This design was run with a modified .lib file in place of the original IHP SG13G2 PDK's. Gate delays, capacitances and power were changed (see the excerpt below), so these are not the results of the original IHP SG13G2. The PDK's .lef, .gds and wire RC files are unchanged.

==> config.mk <==
export PLATFORM = ihp-sg13g2
export DESIGN_NAME = polyphase_tap_loader
export DESIGN_NICKNAME = d
export VERILOG_FILES = /design/src/rtl/polyphase_tap_loader.sv
export SDC_FILE = /design/constraint.sdc
export NUM_CORES = 1
export LEC_CHECK = 0
export BUFFER_PORTS_ARGS = -buffer_cell sg13g2_buf_4
export CAP_MARGIN = 20
export CELL_PAD_IN_SITES_DETAIL_PLACEMENT = 0
export CELL_PAD_IN_SITES_GLOBAL_PLACEMENT = 2
export CORE_ASPECT_RATIO = 0.7
export CORE_MARGIN = 22
export CORE_UTILIZATION = 39
export DETAILED_ROUTE_END_ITERATION = 6
export GPL_TIMING_DRIVEN = 0
export HOLD_SLACK_MARGIN = 0.08
export LIB_FILES = /design/modified/sg13g2_stdcell_typ_1p20V_25C.lib
export PLACE_DENSITY = 0.84
export SLEW_MARGIN = 5
export SYNTH_ARGS = -nofsm -noshare
export SYNTH_HDL_FRONTEND = slang
export SYNTH_SLANG_ARGS = --single-unit
==> constraint.sdc <==
create_clock -name clock -period 3.7 [get_ports clock]
set_input_delay 0 -clock clock [delete_from_list [all_inputs] [get_ports clock]]
set_output_delay 0 -clock clock [all_outputs]
set_load 0.01 [all_outputs]
==> src/rtl/polyphase_tap_loader.sv <==
// -----------------------------------------------------------------------------
// polyphase_tap_loader
//
// Collects one binary sample per polyphase sub-filter into a staging buffer,
// then shifts the whole staged set into the per-phase tap delay lines in a
// single load. Each load fires a one-cycle start pulse to the downstream
// stochastic (HWA/VDC) evaluators and opens an evaluation window of SC_LEN
// cycles. The taps are held frozen for the whole window. Staging keeps
// filling during a window. A full staging buffer waits for the window to end.
//
// Parameters
//   N       sample magnitude bits; samples are N+1 bits wide
//   ORDER   filter order; each phase holds ORDER+1 taps
//   PHASES  number of polyphase sub-filters
//   SC_LEN  stochastic evaluation window length in cycles
//
// Ports
//   clock      single clock, rising edge
//   reset_n    asynchronous active-low reset
//   in_data    binary input sample (N+1 bits)
//   in_valid   in_data is valid
//   in_ready   a sample can be accepted this cycle (staging not full)
//   clear      synchronous flush of taps, staging and window state
//   taps       flattened taps; phase p, tap k at ((p*(ORDER+1))+k)*(N+1)
//   start      one-cycle pulse per load
//   busy       evaluation window in progress, taps frozen
//   frame_cnt  number of completed loads, wraps at 2^16
// -----------------------------------------------------------------------------
module polyphase_tap_loader #(
   parameter int N      = 12,
   parameter int ORDER  = 18,
   parameter int PHASES = 4,
   parameter int SC_LEN = 4096
) (
   input  logic                                  clock,
   input  logic                                  reset_n,
   input  logic [N:0]                            in_data,
   input  logic                                  in_valid,
   output logic                                  in_ready,
   input  logic                                  clear,
   output logic [PHASES*(ORDER+1)*(N+1)-1:0]     taps,
   output logic                                  start,
   output logic                                  busy,
   output logic [15:0]                           frame_cnt
);

   localparam int W  = N + 1;
   localparam int NT = ORDER + 1;
   localparam int PW = (PHASES > 1) ? $clog2(PHASES) : 1;
   localparam int CW = (SC_LEN > 1) ? $clog2(SC_LEN) : 1;

   localparam logic [PW-1:0] LAST_PHASE = PW'(PHASES - 1);
   localparam logic [CW-1:0] WIN_LOAD   = CW'(SC_LEN - 1);

   // Staging slots, one per phase, plus the staging-full flag.
   logic [W-1:0]  stage_p0 [PHASES];
   logic          vld_p0;
   logic [PW-1:0] phase;

   // Tap delay lines, one per phase.
   logic [W-1:0]  tap_p1 [PHASES][NT];

   // Window control.
   logic [CW-1:0] win_cnt;
   logic          busy_r;
   logic          start_r;
   logic [15:0]   frame_r;

   logic          accept;
   logic          load;

   // Ready depends only on staging occupancy, never on the window, so the
   // producer can keep refilling staging while the taps are frozen.
   assign in_ready = ~vld_p0;
   assign accept   = in_valid & ~vld_p0;
   // A full staging set moves into the taps as soon as no window is open.
   // accept and load are mutually exclusive because accept needs ~vld_p0.
   assign load     = vld_p0 & ~busy_r;

   // ---- stage 0: sample staging -------------------------------------------
   always_ff @(posedge clock or negedge reset_n) begin
      if (!reset_n) begin
         for (int p = 0; p < PHASES; p++) begin
            stage_p0[p] <= '0;
         end
         vld_p0 <= 1'b0;
         phase  <= '0;
      end else if (clear) begin
         // clear wins over a simultaneous accept; the offered sample is lost
         for (int p = 0; p < PHASES; p++) begin
            stage_p0[p] <= '0;
         end
         vld_p0 <= 1'b0;
         phase  <= '0;
      end else if (load) begin
         for (int p = 0; p < PHASES; p++) begin
            stage_p0[p] <= '0;
         end
         vld_p0 <= 1'b0;
      end else if (accept) begin
         stage_p0[phase] <= in_data;
         if (phase == LAST_PHASE) begin
            phase  <= '0;
            vld_p0 <= 1'b1;
         end else begin
            phase <= phase + 1'b1;
         end
      end
   end

   // ---- stage 1: tap delay lines ------------------------------------------
   always_ff @(posedge clock or negedge reset_n) begin
      if (!reset_n) begin
         for (int p = 0; p < PHASES; p++) begin
            for (int k = 0; k < NT; k++) begin
               tap_p1[p][k] <= '0;
            end
         end
      end else if (clear) begin
         for (int p = 0; p < PHASES; p++) begin
            for (int k = 0; k < NT; k++) begin
               tap_p1[p][k] <= '0;
            end
         end
      end else if (load) begin
         for (int p = 0; p < PHASES; p++) begin
            for (int k = NT - 1; k > 0; k--) begin
               tap_p1[p][k] <= tap_p1[p][k-1];
            end
            tap_p1[p][0] <= stage_p0[p];
         end
      end
   end

   // ---- window control ----------------------------------------------------
   always_ff @(posedge clock or negedge reset_n) begin
      if (!reset_n) begin
         start_r <= 1'b0;
         busy_r  <= 1'b0;
         win_cnt <= '0;
         frame_r <= '0;
      end else if (clear) begin
         // frame_cnt survives a flush; only reset zeroes it
         start_r <= 1'b0;
         busy_r  <= 1'b0;
         win_cnt <= '0;
      end else begin
         start_r <= load;
         if (load) begin
            busy_r  <= 1'b1;
            win_cnt <= WIN_LOAD;
            frame_r <= frame_r + 16'd1;
         end else if (busy_r) begin
            // counter runs SC_LEN-1 .. 0, so busy spans exactly SC_LEN cycles
            if (win_cnt == '0) begin
               busy_r <= 1'b0;
            end else begin
               win_cnt <= win_cnt - 1'b1;
            end
         end
      end
   end

   assign start     = start_r;
   assign busy      = busy_r;
   assign frame_cnt = frame_r;

   // Flatten taps: phase-major, tap index minor.
   for (genvar gp = 0; gp < PHASES; gp++) begin : g_phase
      for (genvar gk = 0; gk < NT; gk++) begin : g_tap
         assign taps[((gp*NT)+gk)*W +: W] = tap_p1[gp][gk];
      end
   end

endmodule

==> ihp-sg13g2_excerpts/config.mk <==
# From ihp-sg13g2/config.mk (excerpt)
# A value set with ?= is a default, which the design's own settings replace.
export DONT_USE_CELLS += \
sg13g2_lgcp_1 \
sg13g2_sighold \
sg13g2_slgcp_1 \
sg13g2_dfrbp_2
export IO_PLACER_V ?= Metal2
export IO_PLACER_H ?= Metal3
export CORE_MARGIN ?= 17.5
export PLACE_DENSITY ?= 0.65
export MIN_ROUTING_LAYER    ?= Metal2
export MAX_ROUTING_LAYER    ?= Metal5
==> ihp-sg13g2_excerpts/tech.lef <==
# From ihp-sg13g2/lef/sg13g2_tech.lef (excerpt)
LAYER Metal2
  TYPE ROUTING ;
  DIRECTION VERTICAL ;
  PITCH 0.48 ;
  WIDTH 0.20 ;
END Metal2
LAYER Metal3
  TYPE ROUTING ;
  DIRECTION HORIZONTAL ;
  PITCH 0.42 ;
  WIDTH 0.20 ;
END Metal3
LAYER Metal4
  TYPE ROUTING ;
  DIRECTION VERTICAL ;
  PITCH 0.48 ;
  WIDTH 0.20 ;
END Metal4
LAYER Metal5
  TYPE ROUTING ;
  DIRECTION HORIZONTAL ;
  PITCH 0.42 ;
  WIDTH 0.20 ;
END Metal5
# From ihp-sg13g2/lef/sg13g2_stdcell.lef (excerpt)
SITE CoreSite
  CLASS CORE ;
  SIZE 0.48 BY 3.78 ;
END CoreSite
==> ihp-sg13g2_excerpts/setRC.tcl <==
# From ihp-sg13g2/setRC.tcl (excerpt)
# kohm/um and pF/um, for estimates until the routed wires are extracted.
set_layer_rc -layer Metal2 -resistance 2.53519E-03 -capacitance 1.69121E-04
set_layer_rc -layer Metal3 -resistance 1.54329E-03 -capacitance 1.82832E-04
set_layer_rc -layer Metal4 -resistance 6.31424E-04 -capacitance 1.66454E-04
set_layer_rc -layer Metal5 -resistance 6.84051E-04 -capacitance 8.57431E-05
set_wire_rc -signal -resistance 2.07259E-03 -capacitance 1.73072E-04
set_wire_rc -clock -resistance 2.48603E-03 -capacitance 1.44812E-04
==> ihp-sg13g2_excerpts/modified/cells.lib <==
/* modified .lib (not the original values) */
/* An excerpt, not the whole library; the values are the modified ones that the flow read. Cells:
   for some kinds of gate, the type with the most total area after synthesis of the first run. It
   also covers part of the worst setup path after synthesis of the first run. Delay tables are given
   for some arcs of that path, cut to the rows and columns near its slews and loads. Of an arc's
   conditions, only those that set its delay on the path are kept. Further tables are examples, with
   their first few index points only. Everything else is left out. */
/* /design/modified/sg13g2_stdcell_typ_1p20V_25C.lib (modified) */
library (sg13g2_stdcell_typ_1p20V_25C) {
  delay_model : table_lookup;
  capacitive_load_unit (1,pf);
  leakage_power_unit : "1pW";
  time_unit : "1ns";
  voltage_unit : "1V";
  nom_voltage : 1.2;
  power_lut_template (POWER_7x7ds1) {
    variable_1 : input_transition_time;
    variable_2 : total_output_net_capacitance;
  }
  lu_table_template (TIMING_DELAY_7x7ds1) {
    variable_1 : input_net_transition;
    variable_2 : total_output_net_capacitance;
  }
  power_lut_template (passive_POWER_7x1ds1) {
    variable_1 : input_transition_time;
  }
  cell (sg13g2_a21oi_1) {
    area : 9.072;
    cell_leakage_power : 121.346;
    pin (Y) {
      direction : "output";
      function : "!((A1*A2)+B1)";
      timing () {
        related_pin : "A1";
        timing_sense : negative_unate;
        timing_type : combinational;
        cell_rise (TIMING_DELAY_7x7ds1) {
          index_1 ("0.0186, 0.0966");
          index_2 ("0.001, 0.0234, 0.039");
          values ( \
            "0.0576995, 0.219805, 0.330545", \
            "0.0893568, 0.259729, 0.370991" \
          );
        }
      }
      internal_power () {
        related_pin : "B1";
        rise_power (POWER_7x7ds1) {
          index_1 ("0.0186, 0.0966, 0.174");
          index_2 ("0.001, 0.0234");
          values ( \
            "0.00211659, 0.00253889", \
            "0.00206049, 0.00230401", \
            "0.00220583, 0.00223176" \
          );
        }
      }
    }
    pin (A1) {
      direction : "input";
      capacitance : 0.00358656;
    }
    pin (A2) {
      direction : "input";
      capacitance : 0.00362889;
    }
    pin (B1) {
      direction : "input";
      capacitance : 0.00342517;
    }
  }
  cell (sg13g2_and3_1) {
    area : 12.7008;
    cell_leakage_power : 243.459;
    pin (X) {
      direction : "output";
      function : "(A*B*C)";
      timing () {
        related_pin : "A";
        timing_sense : positive_unate;
        timing_type : combinational;
        cell_rise (TIMING_DELAY_7x7ds1) {
          index_1 ("0.0186, 0.0966");
          index_2 ("0.001, 0.0234, 0.039");
          values ( \
            "0.12676, 0.233366, 0.295354", \
            "0.171597, 0.278923, 0.341317" \
          );
        }
      }
    }
    pin (A) {
      direction : "input";
      capacitance : 0.00263715;
    }
    pin (B) {
      direction : "input";
      capacitance : 0.00261499;
    }
    pin (C) {
      direction : "input";
      capacitance : 0.00262338;
    }
  }
  cell (sg13g2_buf_4) {
    area : 14.5152;
    cell_leakage_power : 394.704;
    pin (X) {
      direction : "output";
      function : "A";
    }
    pin (A) {
      direction : "input";
      capacitance : 0.00362811;
    }
  }
  cell (sg13g2_buf_8) {
    area : 23.5872;
    pin (X) {
      direction : "output";
      function : "A";
      timing () {
        related_pin : "A";
        timing_sense : positive_unate;
        timing_type : combinational;
        cell_fall (TIMING_DELAY_7x7ds1) {
          index_1 ("0.0186, 0.0966, 0.174");
          index_2 ("0.001, 0.1872");
          values ( \
            "0.0806922, 0.164588", \
            "0.128253, 0.213697", \
            "0.159919, 0.248133" \
          );
        }
      }
    }
    pin (A) {
      direction : "input";
      capacitance : 0.00839446;
    }
  }
  cell (sg13g2_dfrbpq_1) {
    area : 48.9888;
    cell_leakage_power : 561.568;
    pin (Q) {
      direction : "output";
      function : "IQ";
      timing () {
        related_pin : "CLK";
        timing_sense : non_unate;
        timing_type : rising_edge;
        cell_fall (TIMING_DELAY_7x7ds1) {
          index_1 ("0.0186, 0.0966");
          index_2 ("0.001, 0.0234");
          values ( \
            "0.165085, 0.223756", \
            "0.205327, 0.264133" \
          );
        }
      }
    }
    pin (CLK) {
      direction : "input";
      capacitance : 0.00288047;
      internal_power () {
        rise_power (passive_POWER_7x1ds1) {
          index_1 ("0.0186, 0.0966");
          values ( \
            "0.0156865, 0.0151379" \
          );
        }
      }
    }
    pin (D) {
      direction : "input";
      capacitance : 0.0014764;
    }
    pin (RESET_B) {
      direction : "input";
      capacitance : 0.00529013;
    }
    ff (IQ,IQN) {
      clear : "RESET_B'";
      clocked_on : "CLK";
      next_state : "D";
    }
  }
  cell (sg13g2_inv_1) {
    area : 5.4432;
    cell_leakage_power : 98.915;
    pin (Y) {
      direction : "output";
      function : "!(A)";
      timing () {
        related_pin : "A";
        timing_sense : negative_unate;
        timing_type : combinational;
        cell_rise (TIMING_DELAY_7x7ds1) {
          index_1 ("0.0186, 0.0966");
          index_2 ("0.001, 0.0234");
          values ( \
            "0.0335205, 0.138382", \
            "0.0649284, 0.207628" \
          );
        }
      }
    }
    pin (A) {
      direction : "input";
      capacitance : 0.00358431;
    }
  }
  cell (sg13g2_nand2_1) {
    area : 7.2576;
    cell_leakage_power : 79.6207;
    pin (Y) {
      direction : "output";
      function : "!(A*B)";
      internal_power () {
        related_pin : "B";
        rise_power (POWER_7x7ds1) {
          index_1 ("0.0186, 0.0966");
          index_2 ("0.001, 0.0234");
          values ( \
            "0.00308822, 0.0033218", \
            "0.00284671, 0.00310629" \
          );
        }
      }
    }
    pin (A) {
      direction : "input";
      capacitance : 0.00354969;
    }
    pin (B) {
      direction : "input";
      capacitance : 0.00366309;
    }
  }
  cell (sg13g2_nand4_1) {
    area : 10.8864;
    pin (Y) {
      direction : "output";
      function : "!(A*B*C*D)";
      timing () {
        related_pin : "C";
        timing_sense : negative_unate;
        timing_type : combinational;
        cell_fall (TIMING_DELAY_7x7ds1) {
          index_1 ("0.0186, 0.0966");
          index_2 ("0.001, 0.0234, 0.039");
          values ( \
            "0.12512, 0.40624, 0.599801", \
            "0.165647, 0.453621, 0.647841" \
          );
        }
      }
    }
    pin (A) {
      direction : "input";
      capacitance : 0.00353137;
    }
    pin (B) {
      direction : "input";
      capacitance : 0.00370272;
    }
    pin (C) {
      direction : "input";
      capacitance : 0.00372576;
    }
    pin (D) {
      direction : "input";
      capacitance : 0.00368919;
    }
  }
  cell (sg13g2_nor2b_1) {
    area : 9.072;
    cell_leakage_power : 170.638;
    pin (Y) {
      direction : "output";
      function : "!(A+!B_N)";
    }
    pin (A) {
      direction : "input";
      capacitance : 0.00274807;
    }
    pin (B_N) {
      direction : "input";
      capacitance : 0.00212997;
    }
  }
  cell (sg13g2_nor4_2) {
    area : 21.7728;
    pin (Y) {
      direction : "output";
      function : "!(A+B+C+D)";
      timing () {
        related_pin : "A";
        timing_sense : negative_unate;
        timing_type : combinational;
        cell_rise (TIMING_DELAY_7x7ds1) {
          index_1 ("0.0186, 0.0966");
          index_2 ("0.001, 0.0468");
          values ( \
            "0.136781, 0.47492", \
            "0.168092, 0.506908" \
          );
        }
      }
    }
    pin (A) {
      direction : "input";
      capacitance : 0.00541335;
    }
    pin (B) {
      direction : "input";
      capacitance : 0.00537413;
    }
    pin (C) {
      direction : "input";
      capacitance : 0.00533174;
    }
    pin (D) {
      direction : "input";
      capacitance : 0.00520193;
    }
  }
  cell (sg13g2_o21ai_1) {
    area : 9.072;
    cell_leakage_power : 177.296;
    pin (Y) {
      direction : "output";
      function : "!((A1+A2)*B1)";
      timing () {
        related_pin : "A1";
        timing_sense : negative_unate;
        timing_type : combinational;
        cell_rise (TIMING_DELAY_7x7ds1) {
          index_1 ("0.0186, 0.0966");
          index_2 ("0.001, 0.0234");
          values ( \
            "0.111625, 0.373457", \
            "0.159232, 0.427573" \
          );
        }
      }
    }
    pin (A1) {
      direction : "input";
      capacitance : 0.0030344;
    }
    pin (A2) {
      direction : "input";
      capacitance : 0.00300654;
    }
    pin (B1) {
      direction : "input";
      capacitance : 0.00288867;
    }
  }
  cell (sg13g2_or2_1) {
    area : 9.072;
    cell_leakage_power : 112.597;
    pin (X) {
      direction : "output";
      function : "(A+B)";
      timing () {
        related_pin : "A";
        timing_sense : positive_unate;
        timing_type : combinational;
        cell_rise (TIMING_DELAY_7x7ds1) {
          index_1 ("0.0186, 0.0966, 0.174");
          index_2 ("0.001, 0.0234");
          values ( \
            "0.0614397, 0.133352", \
            "0.101948, 0.174431", \
            "0.128072, 0.201502" \
          );
        }
      }
    }
    pin (A) {
      direction : "input";
      capacitance : 0.00244406;
    }
    pin (B) {
      direction : "input";
      capacitance : 0.00227415;
    }
  }
  cell (sg13g2_xnor2_1) {
    area : 14.5152;
    cell_leakage_power : 286.307;
    pin (Y) {
      direction : "output";
      function : "!(A^B)";
      timing () {
        related_pin : "B";
        timing_sense : positive_unate;
        timing_type : combinational;
        when : "A";
        cell_fall (TIMING_DELAY_7x7ds1) {
          index_1 ("0.174, 0.3294");
          index_2 ("0.001, 0.0234");
          values ( \
            "0.164667, 0.28983", \
            "0.204013, 0.332658" \
          );
        }
      }
    }
    pin (A) {
      direction : "input";
      capacitance : 0.00635262;
    }
    pin (B) {
      direction : "input";
      capacitance : 0.00574979;
    }
  }
}
Results with the modified .lib:
======== Use of the excerpt's cells after synthesis of the first run ========
instances and area
  library cell      number  area of all instances (um^2)
  dfrbpq_1          1073    52565.0
  nand2_1           2052    14892.6
  a21oi_1           1033    9371.4
  buf_4             140     2032.1
  buf_8             17      401.0
  xnor2_1           14      203.2
  nor2b_1           11      99.8
  inv_1             17      92.5
  o21ai_1           8       72.6
  nor4_2            3       65.3
  nand4_1           5       54.4
  and3_1            4       50.8
  or2_1             3       27.2
  other types (21)  338     3140.2
  all cells         4718    83068.2

======== Cell delays on the worst setup path before layout of the first run ========
OpenSTA, ideal clock, no wires.
start of the path
  kind .................................... register -> register
  clock arrival at the launching flip-flop .. 0.0000 ns
arcs
  library cell  timing arc  edges         input slew (ns)  fanout  load capacitance (pF)  cell delay (ns)  output arrival (ns)
  dfrbpq_1      CLK to Q    rise to fall  0.0000           2       0.0182                 0.2007           0.2007
  buf_8         A to X      fall to fall  0.0684           10      0.0289                 0.1238           0.3245
  nand2b_1      A_N to Y    fall to fall  0.0358           1       0.0025                 0.1206           0.4450
  buf_2         A to X      fall to fall  0.0509           3       0.0172                 0.1255           0.5705
  nor4_2        A to Y      fall to rise  0.0512           2       0.0124                 0.2339           0.8044
  buf_8         A to X      rise to rise  0.2126           10      0.0402                 0.1835           0.9879
  nand4_1       C to Y      rise to fall  0.0533           1       0.0057                 0.2031           1.1910
  xnor2_1       B to Y      fall to fall  0.1766           1       0.0015                 0.1681           1.3591
at the end point
  data arrival time ....................... 1.3591 ns
  required time ........................... 3.5619 ns
  setup slack ............................. 2.2028 ns

Results with the modified .lib:
==> flow_metrics.env, run 1 <==
export IMPL_globalplace_congestion=0.5804
export IMPL_utilization_pct=52.46
export IMPL_area_growth_pct=32.97
export IMPL_ys_seq_elements=1073
export IMPL_drive_above_1_share_pct=22.93
export IMPL_setup_viol=0
export IMPL_synth_yosys_seq_area_share_pct=63.28
export IMPL_htree_num_levels=5
export IMPL_tap_cells=0
export IMPL_final_setup_worst_slack_ns=0.8638
export IMPL_portBuffers=1009
export IMPL_wirelength_mm=258.8
export IMPL_yosysUniqueCellTypes=34
export IMPL_criticalPathCategory="reg2reg"
export IMPL_p_leak_uw=10.46
export IMPL_yosysWarnings=1
export IMPL_final_area_um2=110500
export IMPL_status="complete, but fails checks"
export IMPL_clockBufferDepth=4
export IMPL_synthCells=4718
export IMPL_synth_cell_area_um2=83070
export IMPL_crit_fanout=8
export IMPL_post_cts_resized=0
export IMPL_grt_pass1_wl_mm=362.8
export IMPL_arrival_ns=3.24
export IMPL_drc=0
export IMPL_cp_start_kind="flop"
export IMPL_cts_clk_slew_worst_paths_ns=0.03
export IMPL_insertion_delay_ns=0.56
export IMPL_die_x_um=595.6
export IMPL_tns_ns=0
export IMPL_nets=6461
export IMPL_cts_sinks=1073
export IMPL_period_share_pct=76.65
export IMPL_violations="max-fanout violations"
export IMPL_wl_per_cell_um=40.12
export IMPL_end_kind="flop"
export IMPL_die_h_um=430.1
export IMPL_syn_nets=4735
export IMPL_die_area_um2=256200
export IMPL_vdd_ir_drop_max_v=0.01249
export IMPL_powerDensity_nw_per_um2=328.5
export IMPL_globalRouteTotalUtil_pct=12.65
export IMPL_hold_viol=0
export IMPL_antenna_left=0
export IMPL_antenna_cells=0
export IMPL_fmax_mhz=352.6
export IMPL_min_period_ns=2.836
export IMPL_drv_cap=0
export IMPL_grt_max_degree=17
export IMPL_dp_hpwl_mm=214.1
export IMPL_place_area_um2=101400
export IMPL_synthTopCellsByArea="dfrbpq_1, nand2_1, a21oi_1"
export IMPL_io_pins=1024
export IMPL_synth_top_flop_cell="dfrbpq_1"
export IMPL_whs_ns=0.3343
export IMPL_worst_pin_slew_ns=0.5987
export IMPL_metal4_length_mm=5.066
export IMPL_drv_fanout=1
export IMPL_grt_pass1_vias=41860
export IMPL_max_slew_margin_pct=76.12
export IMPL_placement_rows=101
export IMPL_cts_setup_buffers=0
export IMPL_grt_antenna_before_repair=1
export IMPL_ctsRootBufferMaster="buf_16"
export IMPL_firstDrtPassIters=5
export IMPL_drt_first_iter_violations=1903
export IMPL_synth_top_cell_area_share_pct=63.28
export IMPL_gr_total_overflow=0
export IMPL_hp_class="reg2reg"
export IMPL_crit_required_ns=4.10
export IMPL_syn_avg_cell_area_um2=17.61
export IMPL_wl_metal2_mm=126.7
export IMPL_final_setup_skew_ns=0.01883
export IMPL_wl_metal3_mm=126.8
export IMPL_initial_core_util_pct=39.45
export IMPL_pre_cts_slack_ns=0.7768
export IMPL_synth_largest_area_cell="dfrbpq_1"
export IMPL_core_area_um2=210600
export IMPL_cts_made_buffers=184
export IMPL_vias=39510
export IMPL_top_layer="Metal5"
export IMPL_via_per_inst=6.124
export IMPL_rsz0062_at_grt="no"
export IMPL_slew_violations=0
export IMPL_cts_tree="done"
-- path summary, 6_finish.rpt --
kind / from / to / slack [ns] / depth (start not counted)
hold reg to reg: frame_cnt[15] / frame_cnt[15] / 0.33 / 1
hold / removal: frame_cnt[15] / frame_cnt[15] / 0.33 / 1
setup reg to reg: busy / taps[34] / 0.86 / 11
setup / recovery: busy / taps[34] / 0.86 / 11
min in group asynchronous: reset_n / taps[395] / 0.56 / 4
max in group asynchronous: reset_n / taps[519] / 1.74 / 7
-- cell type report --
class / count / area [um2]
plain buffers: 397 / 4518
flip-flops and latches: 1073 / 52570
repair buffers: 1540 / 18670
clock buffers: 193 / 8718
multi-input cells: 3230 / 25890
inverters: 18 / 99.79
fillers: 11620 / 100100
-- cells in the mapped netlist, types with 3 or more instances --
master    instances
xnor2_1          14
or2_1             3
xor2_1            4
nand2_1        2052
nor2_1            9
buf_1           131
nor3_1            8
nor2b_1          11
a21o_1            9
a22oi_1          13
nand2b_1         18
nand4_1           5
a21oi_1        1033
a221oi_1          9
nor4_2            3
o21ai_1           8
buf_8            17
nand3_1           9
dfrbpq_1       1073
nand3b_1          4
inv_1            17
buf_4           140
and3_1            4
buf_16            4
buf_2           105
-- per-layer routing --
metal | up-vias | GRT usage, %
Metal5 | - | 0.03152
Metal4 | 8 | 0.1911
Metal3 | 586 | 22.49
Metal2 | 19230 | 28.40
Metal1 | 19680 | -
-- sequential cells by signal (all words and copies together), names as in the netlist --
signal,cells
stage_p0,52
vld_p0,1
frame_cnt,16
phase,2
start,1
taps,988
busy,1
win_cnt,12
-- report_power, final --
part	internal [uW]	switching [uW]
registers	22300	22.0
logic	254	546
clock network	9350	3780
total	31900	4350
-- cells in the final DEF, fill, tap and decap left out, drive strengths merged --
cell type and instances:
nor3 10, dfrbpq 1073, nor2b 11, nor4 4
or3 2, a221oi 9, nand4 5, a22oi 13
inv 18, nor2 11, o21ai 8, or2 4
xnor2 14, and3 4, a21oi 1033, dlygate4sd3 19
and4 2, buf 2111, and2 2, nand2b 18
nand3b 4, nand3 9, a21o 9, xor2 4
nand2 2054
-- worst max-delay path: stages, from the launching register on --
cell and delay [ns]:
dfrbpq_1 0.23, buf_8 0.13, nand2b_1 0.11, buf_2 0.15
buf_4 0.18, buf_1 0.50, buf_8 0.28, buf_1 0.31
buf_2 0.24, buf_1 0.28, nand2_1 0.17, a21oi_1 0.12
-- logic make-up (layout without fill, tap and decap cells) --
logic type | after synthesis | count (layout) | share of synthesized area [%]
xor+xnor | 18 | 18 | 0.3145
simple gates | 2140 | 2140 | 19.01
buf+inv | 415 | 2148 | 5.559
flops | 1073 | 1073 | 63.28
compound gates | 1072 | 1072 | 11.83
-- through the flow --
stage / cells / total power (uW)
floorplan: 4718 / 22930
global route: 6451 / 36800
finish: 6451 / 36290
detailed placement: 6239 / 23360
CTS: 6451 / 36320
global placement: 5727 / 23840
-- repair_timing --
action	in CTS	in global routing
hold endpoints to repair	62	0
hold buffers	19	0
setup endpoints to repair	0	0
Note: power is estimated with default switching activity, not from simulation.
==> inputs of run 2 (changes only) <==
--- a/config.mk
+++ b/config.mk
@@ -5,18 +5,19 @@
 export SDC_FILE = /design/constraint.sdc
 export NUM_CORES = 1
 export LEC_CHECK = 0
+export ABC_AREA = 1
 export BUFFER_PORTS_ARGS = -buffer_cell sg13g2_buf_4
 export CAP_MARGIN = 20
 export CELL_PAD_IN_SITES_DETAIL_PLACEMENT = 0
 export CELL_PAD_IN_SITES_GLOBAL_PLACEMENT = 2
 export CORE_ASPECT_RATIO = 0.7
 export CORE_MARGIN = 22
-export CORE_UTILIZATION = 39
+export CORE_UTILIZATION = 32
 export DETAILED_ROUTE_END_ITERATION = 6
 export GPL_TIMING_DRIVEN = 0
 export HOLD_SLACK_MARGIN = 0.08
 export LIB_FILES = /design/modified/sg13g2_stdcell_typ_1p20V_25C.lib
-export PLACE_DENSITY = 0.84
+export PLACE_DENSITY = 0.74
 export SLEW_MARGIN = 5
 export SYNTH_ARGS = -nofsm -noshare
 export SYNTH_HDL_FRONTEND = slang
==> constraint.sdc (replaced) <==
create_clock -name clock -period 2.43 [get_ports clock]
set_input_delay 0 -clock clock [delete_from_list [all_inputs] [get_ports clock]]
set_output_delay 0 -clock clock [all_outputs]
set_load 0.01 [all_outputs]
Results with the modified .lib:
==> flow_metrics.env, run 2 <==
export IMPL_dp_hpwl_mm=211.8
export IMPL_grt_pass1_wl_mm=346.1
export IMPL_crit_required_ns=2.83
export IMPL_htree_num_levels=5
export IMPL_yosysWarnings=1
export IMPL_rsz0062_at_grt="yes"
export IMPL_clockBufferDepth=4
export IMPL_end_kind="flop"
export IMPL_criticalPathCategory="reg2reg"
export IMPL_violations="max-fanout violations"
export IMPL_synth_top_cell_area_share_pct=69.31
export IMPL_worst_pin_slew_ns=0.5922
export IMPL_cts_sinks=1073
export IMPL_drive_above_1_share_pct=24.48
export IMPL_drv_cap=0
export IMPL_wl_metal2_mm=125.9
export IMPL_path_buf_inv=4
export IMPL_grt_antenna_before_repair=1
export IMPL_cp_start_kind="flop"
export IMPL_synthTopCellsByArea="dfrbpq_1, o21ai_1, nand2_1"
export IMPL_multi_input_comb_area_um2=18380
export IMPL_period_share_pct=97.86
export IMPL_globalRouteTotalUtil_pct=11.34
export IMPL_whs_ns=0.3447
export IMPL_arrival_ns=2.78
export IMPL_synth_common_cells="dfrbpq_1, nand2_1, o21ai_1"
export IMPL_drc=0
export IMPL_register_area_um2=52570
export IMPL_tns_ns=0
export IMPL_cts_made_buffers=184
export IMPL_final_common_cell="dfrbpq_1"
export IMPL_antenna_cells=0
export IMPL_drv_fanout=1
export IMPL_yosysMostFrequentCell="dfrbpq_1"
export IMPL_syn_avg_cell_area_um2=18.52
export IMPL_grt_pass1_vias=36910
export IMPL_place_area_um2=93670
export IMPL_area_growth_pct=36.48
export IMPL_hold_viol=0
export IMPL_wirelength_mm=256.6
export IMPL_crit_slowest_cell="nor4_2"
export IMPL_core_area_um2=235300
export IMPL_min_period_ns=2.378
export IMPL_grt_util_metal3_pct=20.29
export IMPL_layout_common_cells="dfrbpq_1, buf_4, nand2_1"
export IMPL_nFillCells=13840
export IMPL_hp_class="reg2reg"
export IMPL_wl_metal3_mm=125.8
export IMPL_ys_seq_elements=1073
export IMPL_die_area_um2=282500
export IMPL_final_setup_skew_ns=0.02248
export IMPL_synth_yosys_seq_area_share_pct=69.31
export IMPL_p_leak_uw=13.67
export IMPL_wl_per_cell_um=44.50
export IMPL_slew_violations=0
export IMPL_critPathTopFamily="simple AND/OR/NAND/NOR gates"
export IMPL_synth_top_flop_cell="dfrbpq_1"
export IMPL_synth_cell_area_um2=75840
export IMPL_final_area_um2=103500
export IMPL_grt_max_degree=17
export IMPL_tap_cells=0
export IMPL_cpPeakStageDelay_ns=0.26
export IMPL_powerDensity_nw_per_um2=535.7
export IMPL_io_pins=1024
export IMPL_via_per_inst=6.047
export IMPL_firstDrtPassIters=4
export IMPL_portBuffers=1022
export IMPL_grt_most_used_layer="Metal2"
export IMPL_die_x_um=625.9
export IMPL_die_h_um=451.3
export IMPL_drt_first_iter_violations=1880
export IMPL_setup_viol=0
export IMPL_placement_rows=107
export IMPL_gr_total_overflow=0
export IMPL_gr_usage_metal2_pct=25.24
export IMPL_nets=5777
export IMPL_synth_largest_area_cell="dfrbpq_1"
export IMPL_grt_util_metal4_pct=0.1946
export IMPL_antenna_left=0
export IMPL_ctsRootBufferMaster="buf_16"
export IMPL_crit_fanout=8
export IMPL_vias=34870
export IMPL_fmax_mhz=420.5
export IMPL_metal4_length_mm=4.757
export IMPL_syn_nets=4113
export IMPL_insertion_delay_ns=0.58
export IMPL_synthCells=4096
export IMPL_status="complete, but fails checks"
export IMPL_max_slew_margin_pct=76.38
export IMPL_initial_core_util_pct=32.23
export IMPL_largest_reg_flops=988
export IMPL_globalplace_congestion=0.5598
export IMPL_crit_chain="nor3_2, nand3_1, buf_4, nor4_2, nand2_2, nor4_2, nor2_2, nor2_2, buf_8, buf_16, buf_16, nand2_2, o21ai_1"
export IMPL_yosysUniqueCellTypes=27
export IMPL_cts_clk_slew_worst_paths_ns=0.03
export IMPL_cts_tree="done"
export IMPL_vdd_ir_drop_max_v=0.01997
==> run 2: where the power goes <==
part,internal [uW],switching [uW]
Clock,14200,5830
Combinational,453,827
Sequential,34000,43.8
==> run 2: final timing paths <==
check | slack [ns] | depth (start not counted) | start | end
max in group asynchronous | 0.45 | 7 | reset_n | taps[513]
min in group asynchronous | 0.78 | 4 | reset_n | taps[297]
min reg2reg | 0.34 | 2 | frame_cnt[8] | frame_cnt[8]
max reg2reg | 0.05 | 13 | win_cnt[0] | win_cnt[8]
max | 0.05 | 13 | win_cnt[0] | win_cnt[8]
min | 0.34 | 2 | frame_cnt[8] | frame_cnt[8]
==> run 2: layer usage <==
metal | up-vias | part of all wire, %
Metal1 | 17220 | -
Metal2 | 17060 | 49
Metal3 | 581 | 49
Metal4 | 13 | 1.9
Metal5 | - | 0.11
==> run 2: repair_timing <==
action,in CTS,in global routing
setup buffers,6,23
endpoints found under the setup margin,1030,701
hold endpoints to repair,60,0
hold buffers,16,0
gates resized for setup,130,84
pin swaps,3,23
==> run 2: final cells by class <==
cell class | count | area share, %
inverter | 552 | 2.917
sequential | 1073 | 50.79
clock buffer | 193 | 8.423
buffer | 246 | 1.923
timing repair buffer | 1480 | 18.18
multi-input combinational | 2223 | 17.76
==> run 2: cell families (layout without fill, tap and decap cells) <==
| family | Yosys count | count (layout) | synth area share, % |
|---|---|---|---|
| and+or+nand+nor | 1154 | 1154 | 11.31 |
| DFF | 1073 | 1073 | 69.31 |
| AOI/OAI and AO/OA | 1059 | 1059 | 12.68 |
| buffers and inverters | 800 | 2471 | 6.515 |
| xor gates and xnor gates | 10 | 10 | 0.1914 |
==> run 2: tightest hold or removal path, delay by kind of cell, from the launching register on <==
family	cells	cell delay, ns
AOI/OAI and AO/OA	1	0.06
DFF	1	0.20
and+or+nand+nor	1	0.04
==> run 2: per-stage QoR <==
| stage | utilization, % | total power, uW | setup slack [ns] | std cells |
|---|---|---|---|---|
| after floorplan | - | 34920 | 0.4438 | 4096 |
| after global placement | 38.54 | 36380 | -8.100 | 5118 |
| after detailed placement | 39.81 | 35610 | -1.215 | 5531 |
| after CTS | 43.82 | 55500 | -0.01375 | 5746 |
| after global routing | 43.99 | 56310 | -0.1683 | 5767 |
| final | 43.99 | 55450 | 0.05201 | 5767 |
==> inputs of run 3 (changes only) <==
--- a/config.mk
+++ b/config.mk
@@ -12,12 +12,12 @@
 export CELL_PAD_IN_SITES_GLOBAL_PLACEMENT = 2
 export CORE_ASPECT_RATIO = 0.7
 export CORE_MARGIN = 22
-export CORE_UTILIZATION = 32
+export CORE_UTILIZATION = 36
 export DETAILED_ROUTE_END_ITERATION = 6
 export GPL_TIMING_DRIVEN = 0
 export HOLD_SLACK_MARGIN = 0.08
 export LIB_FILES = /design/modified/sg13g2_stdcell_typ_1p20V_25C.lib
-export PLACE_DENSITY = 0.74
+export PLACE_DENSITY = 0.79
 export SLEW_MARGIN = 5
 export SYNTH_ARGS = -nofsm -noshare
 export SYNTH_HDL_FRONTEND = slang
==> constraint.sdc (replaced) <==
create_clock -name clock -period 2.2 [get_ports clock]
set_input_delay 0 -clock clock [delete_from_list [all_inputs] [get_ports clock]]
set_output_delay 0 -clock clock [all_outputs]
set_load 0.01 [all_outputs]
Results with the modified .lib:
==> flow_metrics.env, run 3 (synthesis results as in run 2) <==
export IMPL_clockBufferDepth=4
export IMPL_p_int_uw=53890
export IMPL_drive_above_1_share_pct=25.51
export IMPL_p_leak_uw=11.10
export IMPL_vias=34740
export IMPL_die_area_um2=253600
export IMPL_crit_required_ns=2.62
export IMPL_drv_cap=0
export IMPL_cpPeakStageDelay_ns=0.29
export IMPL_cp_start_kind="flop"
export IMPL_crit_fanout=4
export IMPL_end_kind="flop"
export IMPL_power_total_uw=61240
export IMPL_globalRouteTotalUtil_pct=12.32
export IMPL_nets=5796
export IMPL_tap_cells=0
export IMPL_max_slew_margin_pct=80.19
export IMPL_stdcell_count=5787
export IMPL_crit_chain="inv_4, nand2_2, buf_2, nor2_2, nand3_1, buf_2, nor4_2, nand3_1, buf_2, nor3_2, xor2_1"
export IMPL_cts_tree="done"
export IMPL_gr_total_overflow=0
export IMPL_comb_power_share_pct=2.4
export IMPL_crit_top_cell="buf_2"
export IMPL_grt_pass1_wl_mm=340.7
export IMPL_cts_made_buffers=184
export IMPL_netSwitchingFraction_pct=11.99
export IMPL_hold_viol=0
export IMPL_dp_hpwl_mm=205.5
export IMPL_arrival_ns=2.65
export IMPL_hp_class="in2reg"
export IMPL_io_pins=1024
export IMPL_drt_first_iter_violations=1607
export IMPL_grt_max_degree=17
export IMPL_p_sw_uw=7341
export IMPL_globalplace_congestion=0.6035
export IMPL_final_setup_worst_slack_ns=-0.03737
export IMPL_vdd_ir_drop_max_v=0.01889
export IMPL_power_frac_clock_pct=36.1
export IMPL_period_share_pct=101.7
export IMPL_path_buf_inv=4
export IMPL_die_h_um=428.0
export IMPL_drv_fanout=1
export IMPL_grt_pass1_vias=36960
export IMPL_cts_clk_slew_worst_paths_ns=0.03
export IMPL_critPathTopFamily="simple AND/OR/NAND/NOR gates"
export IMPL_via_per_inst=6.003
export IMPL_area_growth_pct=37.77
export IMPL_cts_sinks=1073
export IMPL_setup_viol=2
export IMPL_layout_common_cells="buf_4, dfrbpq_1, nand2_1, o21ai_1, inv_1"
export IMPL_die_x_um=592.6
export IMPL_wirelength_mm=250.4
export IMPL_placement_rows=101
export IMPL_status="complete, but fails checks"
export IMPL_seqPwrFrac_pct=61.5
export IMPL_crit_slowest_cell="nor4_2"
export IMPL_initial_core_util_pct=36.24
export IMPL_drc=0
export IMPL_violations="max-fanout violations, negative setup slack"
export IMPL_wl_per_cell_um=43.27
export IMPL_core_area_um2=209300
export IMPL_rsz0062_at_grt="yes"
export IMPL_antenna_left=0
export IMPL_powerDensity_nw_per_um2=586.2
export IMPL_utilization_pct=49.93
export IMPL_insertion_delay_ns=0.57
export IMPL_largest_reg_flops=988
export IMPL_worst_pin_slew_ns=0.4968
export IMPL_fmax_mhz=447.0
export IMPL_slew_violations=0
export IMPL_grt_antenna_before_repair=0
export IMPL_portBuffers=1022
export IMPL_ctsRootBufferMaster="buf_16"
export IMPL_htree_num_levels=5
export IMPL_final_common_cell="buf_4"
export IMPL_tns_ns=-0.06519
export IMPL_min_period_ns=2.237
export IMPL_final_setup_skew_ns=0.02598
export IMPL_firstDrtPassIters=5
export IMPL_placed_cells=5528
export IMPL_nFillCells=11560
export IMPL_criticalPathCategory="reg2reg"
## run 3: routing by layer
metal	up-vias	wire (um)	GRT usage, %
Metal3	494	123300	22.28
Metal1	17260	-	-
Metal5	-	202	0
Metal4	10	4574	0.1256
Metal2	16980	122300	27.27
## run 3: final cells by class
class	count	area (um2)	share of cell area, %
Sequential cell	1073	52570	50.32
Multi-Input combinational cell	2223	18420	17.63
Antenna cell	1	5.443	0.005210
Timing Repair Buffer	1500	19400	18.57
Clock buffer	193	8718	8.344
Buffer	245	2339	2.238
Inverter	552	3030	2.900
## run 3: worst paths after layout
kind                            slack, ns          from  depth (start not counted)       endpoint
min in group asynchronous            0.40       reset_n                          3      taps[542]
worst min-delay path                 0.18         clear                          4     win_cnt[2]
worst min register to register       0.34  frame_cnt[5]                          2   frame_cnt[5]
worst max register to register      -0.04          busy                         11  frame_cnt[13]
worst max-delay path                -0.04          busy                         11  frame_cnt[13]
max in group asynchronous            0.45       reset_n                          6      taps[797]
## run 3: worst register-to-register path, stage delays in order, from the launching register on
cell      delay, ns
dfrbpq_2       0.21
inv_4          0.05
nand2_2        0.10
buf_2          0.13
nor2_2         0.13
nand3_1        0.17
buf_2          0.17
nor4_2         0.29
nand3_1        0.25
buf_2          0.19
nor3_2         0.20
xor2_1         0.19
## run 3: stage by stage
step	hold slack [ns]	setup WS (ns)	area, um2
finish	0.1795	-0.03737	104500
global route	0.1593	-0.1622	104500
CTS	0.09446	-0.02567	103700
detailed placement	0.2680	-1.921	93650
global placement	0.2656	-7.935	90670
floorplan	0.1038	0.2138	75840
## run 3: power groups by stage
stage | Sequential (uW) | Combinational [uW] | Clock [uW]
after floorplan | 38100 | 518 | 0
after global placement | 39100 | 1070 | 0
after detailed placement | 38000 | 1280 | 0
after CTS | 37600 | 1420 | 22200
after global routing | 37600 | 1600 | 22900
final | 37700 | 1470 | 22100
## run 3: timing repair
item / in CTS / in global routing
endpoints found under the setup margin: 1058 / 808
hold buffers: 17 / 0
pin swaps: 19 / 30
gates resized for setup: 218 / 116
hold endpoints to repair: 56 / 0
setup buffers: 37 / 25
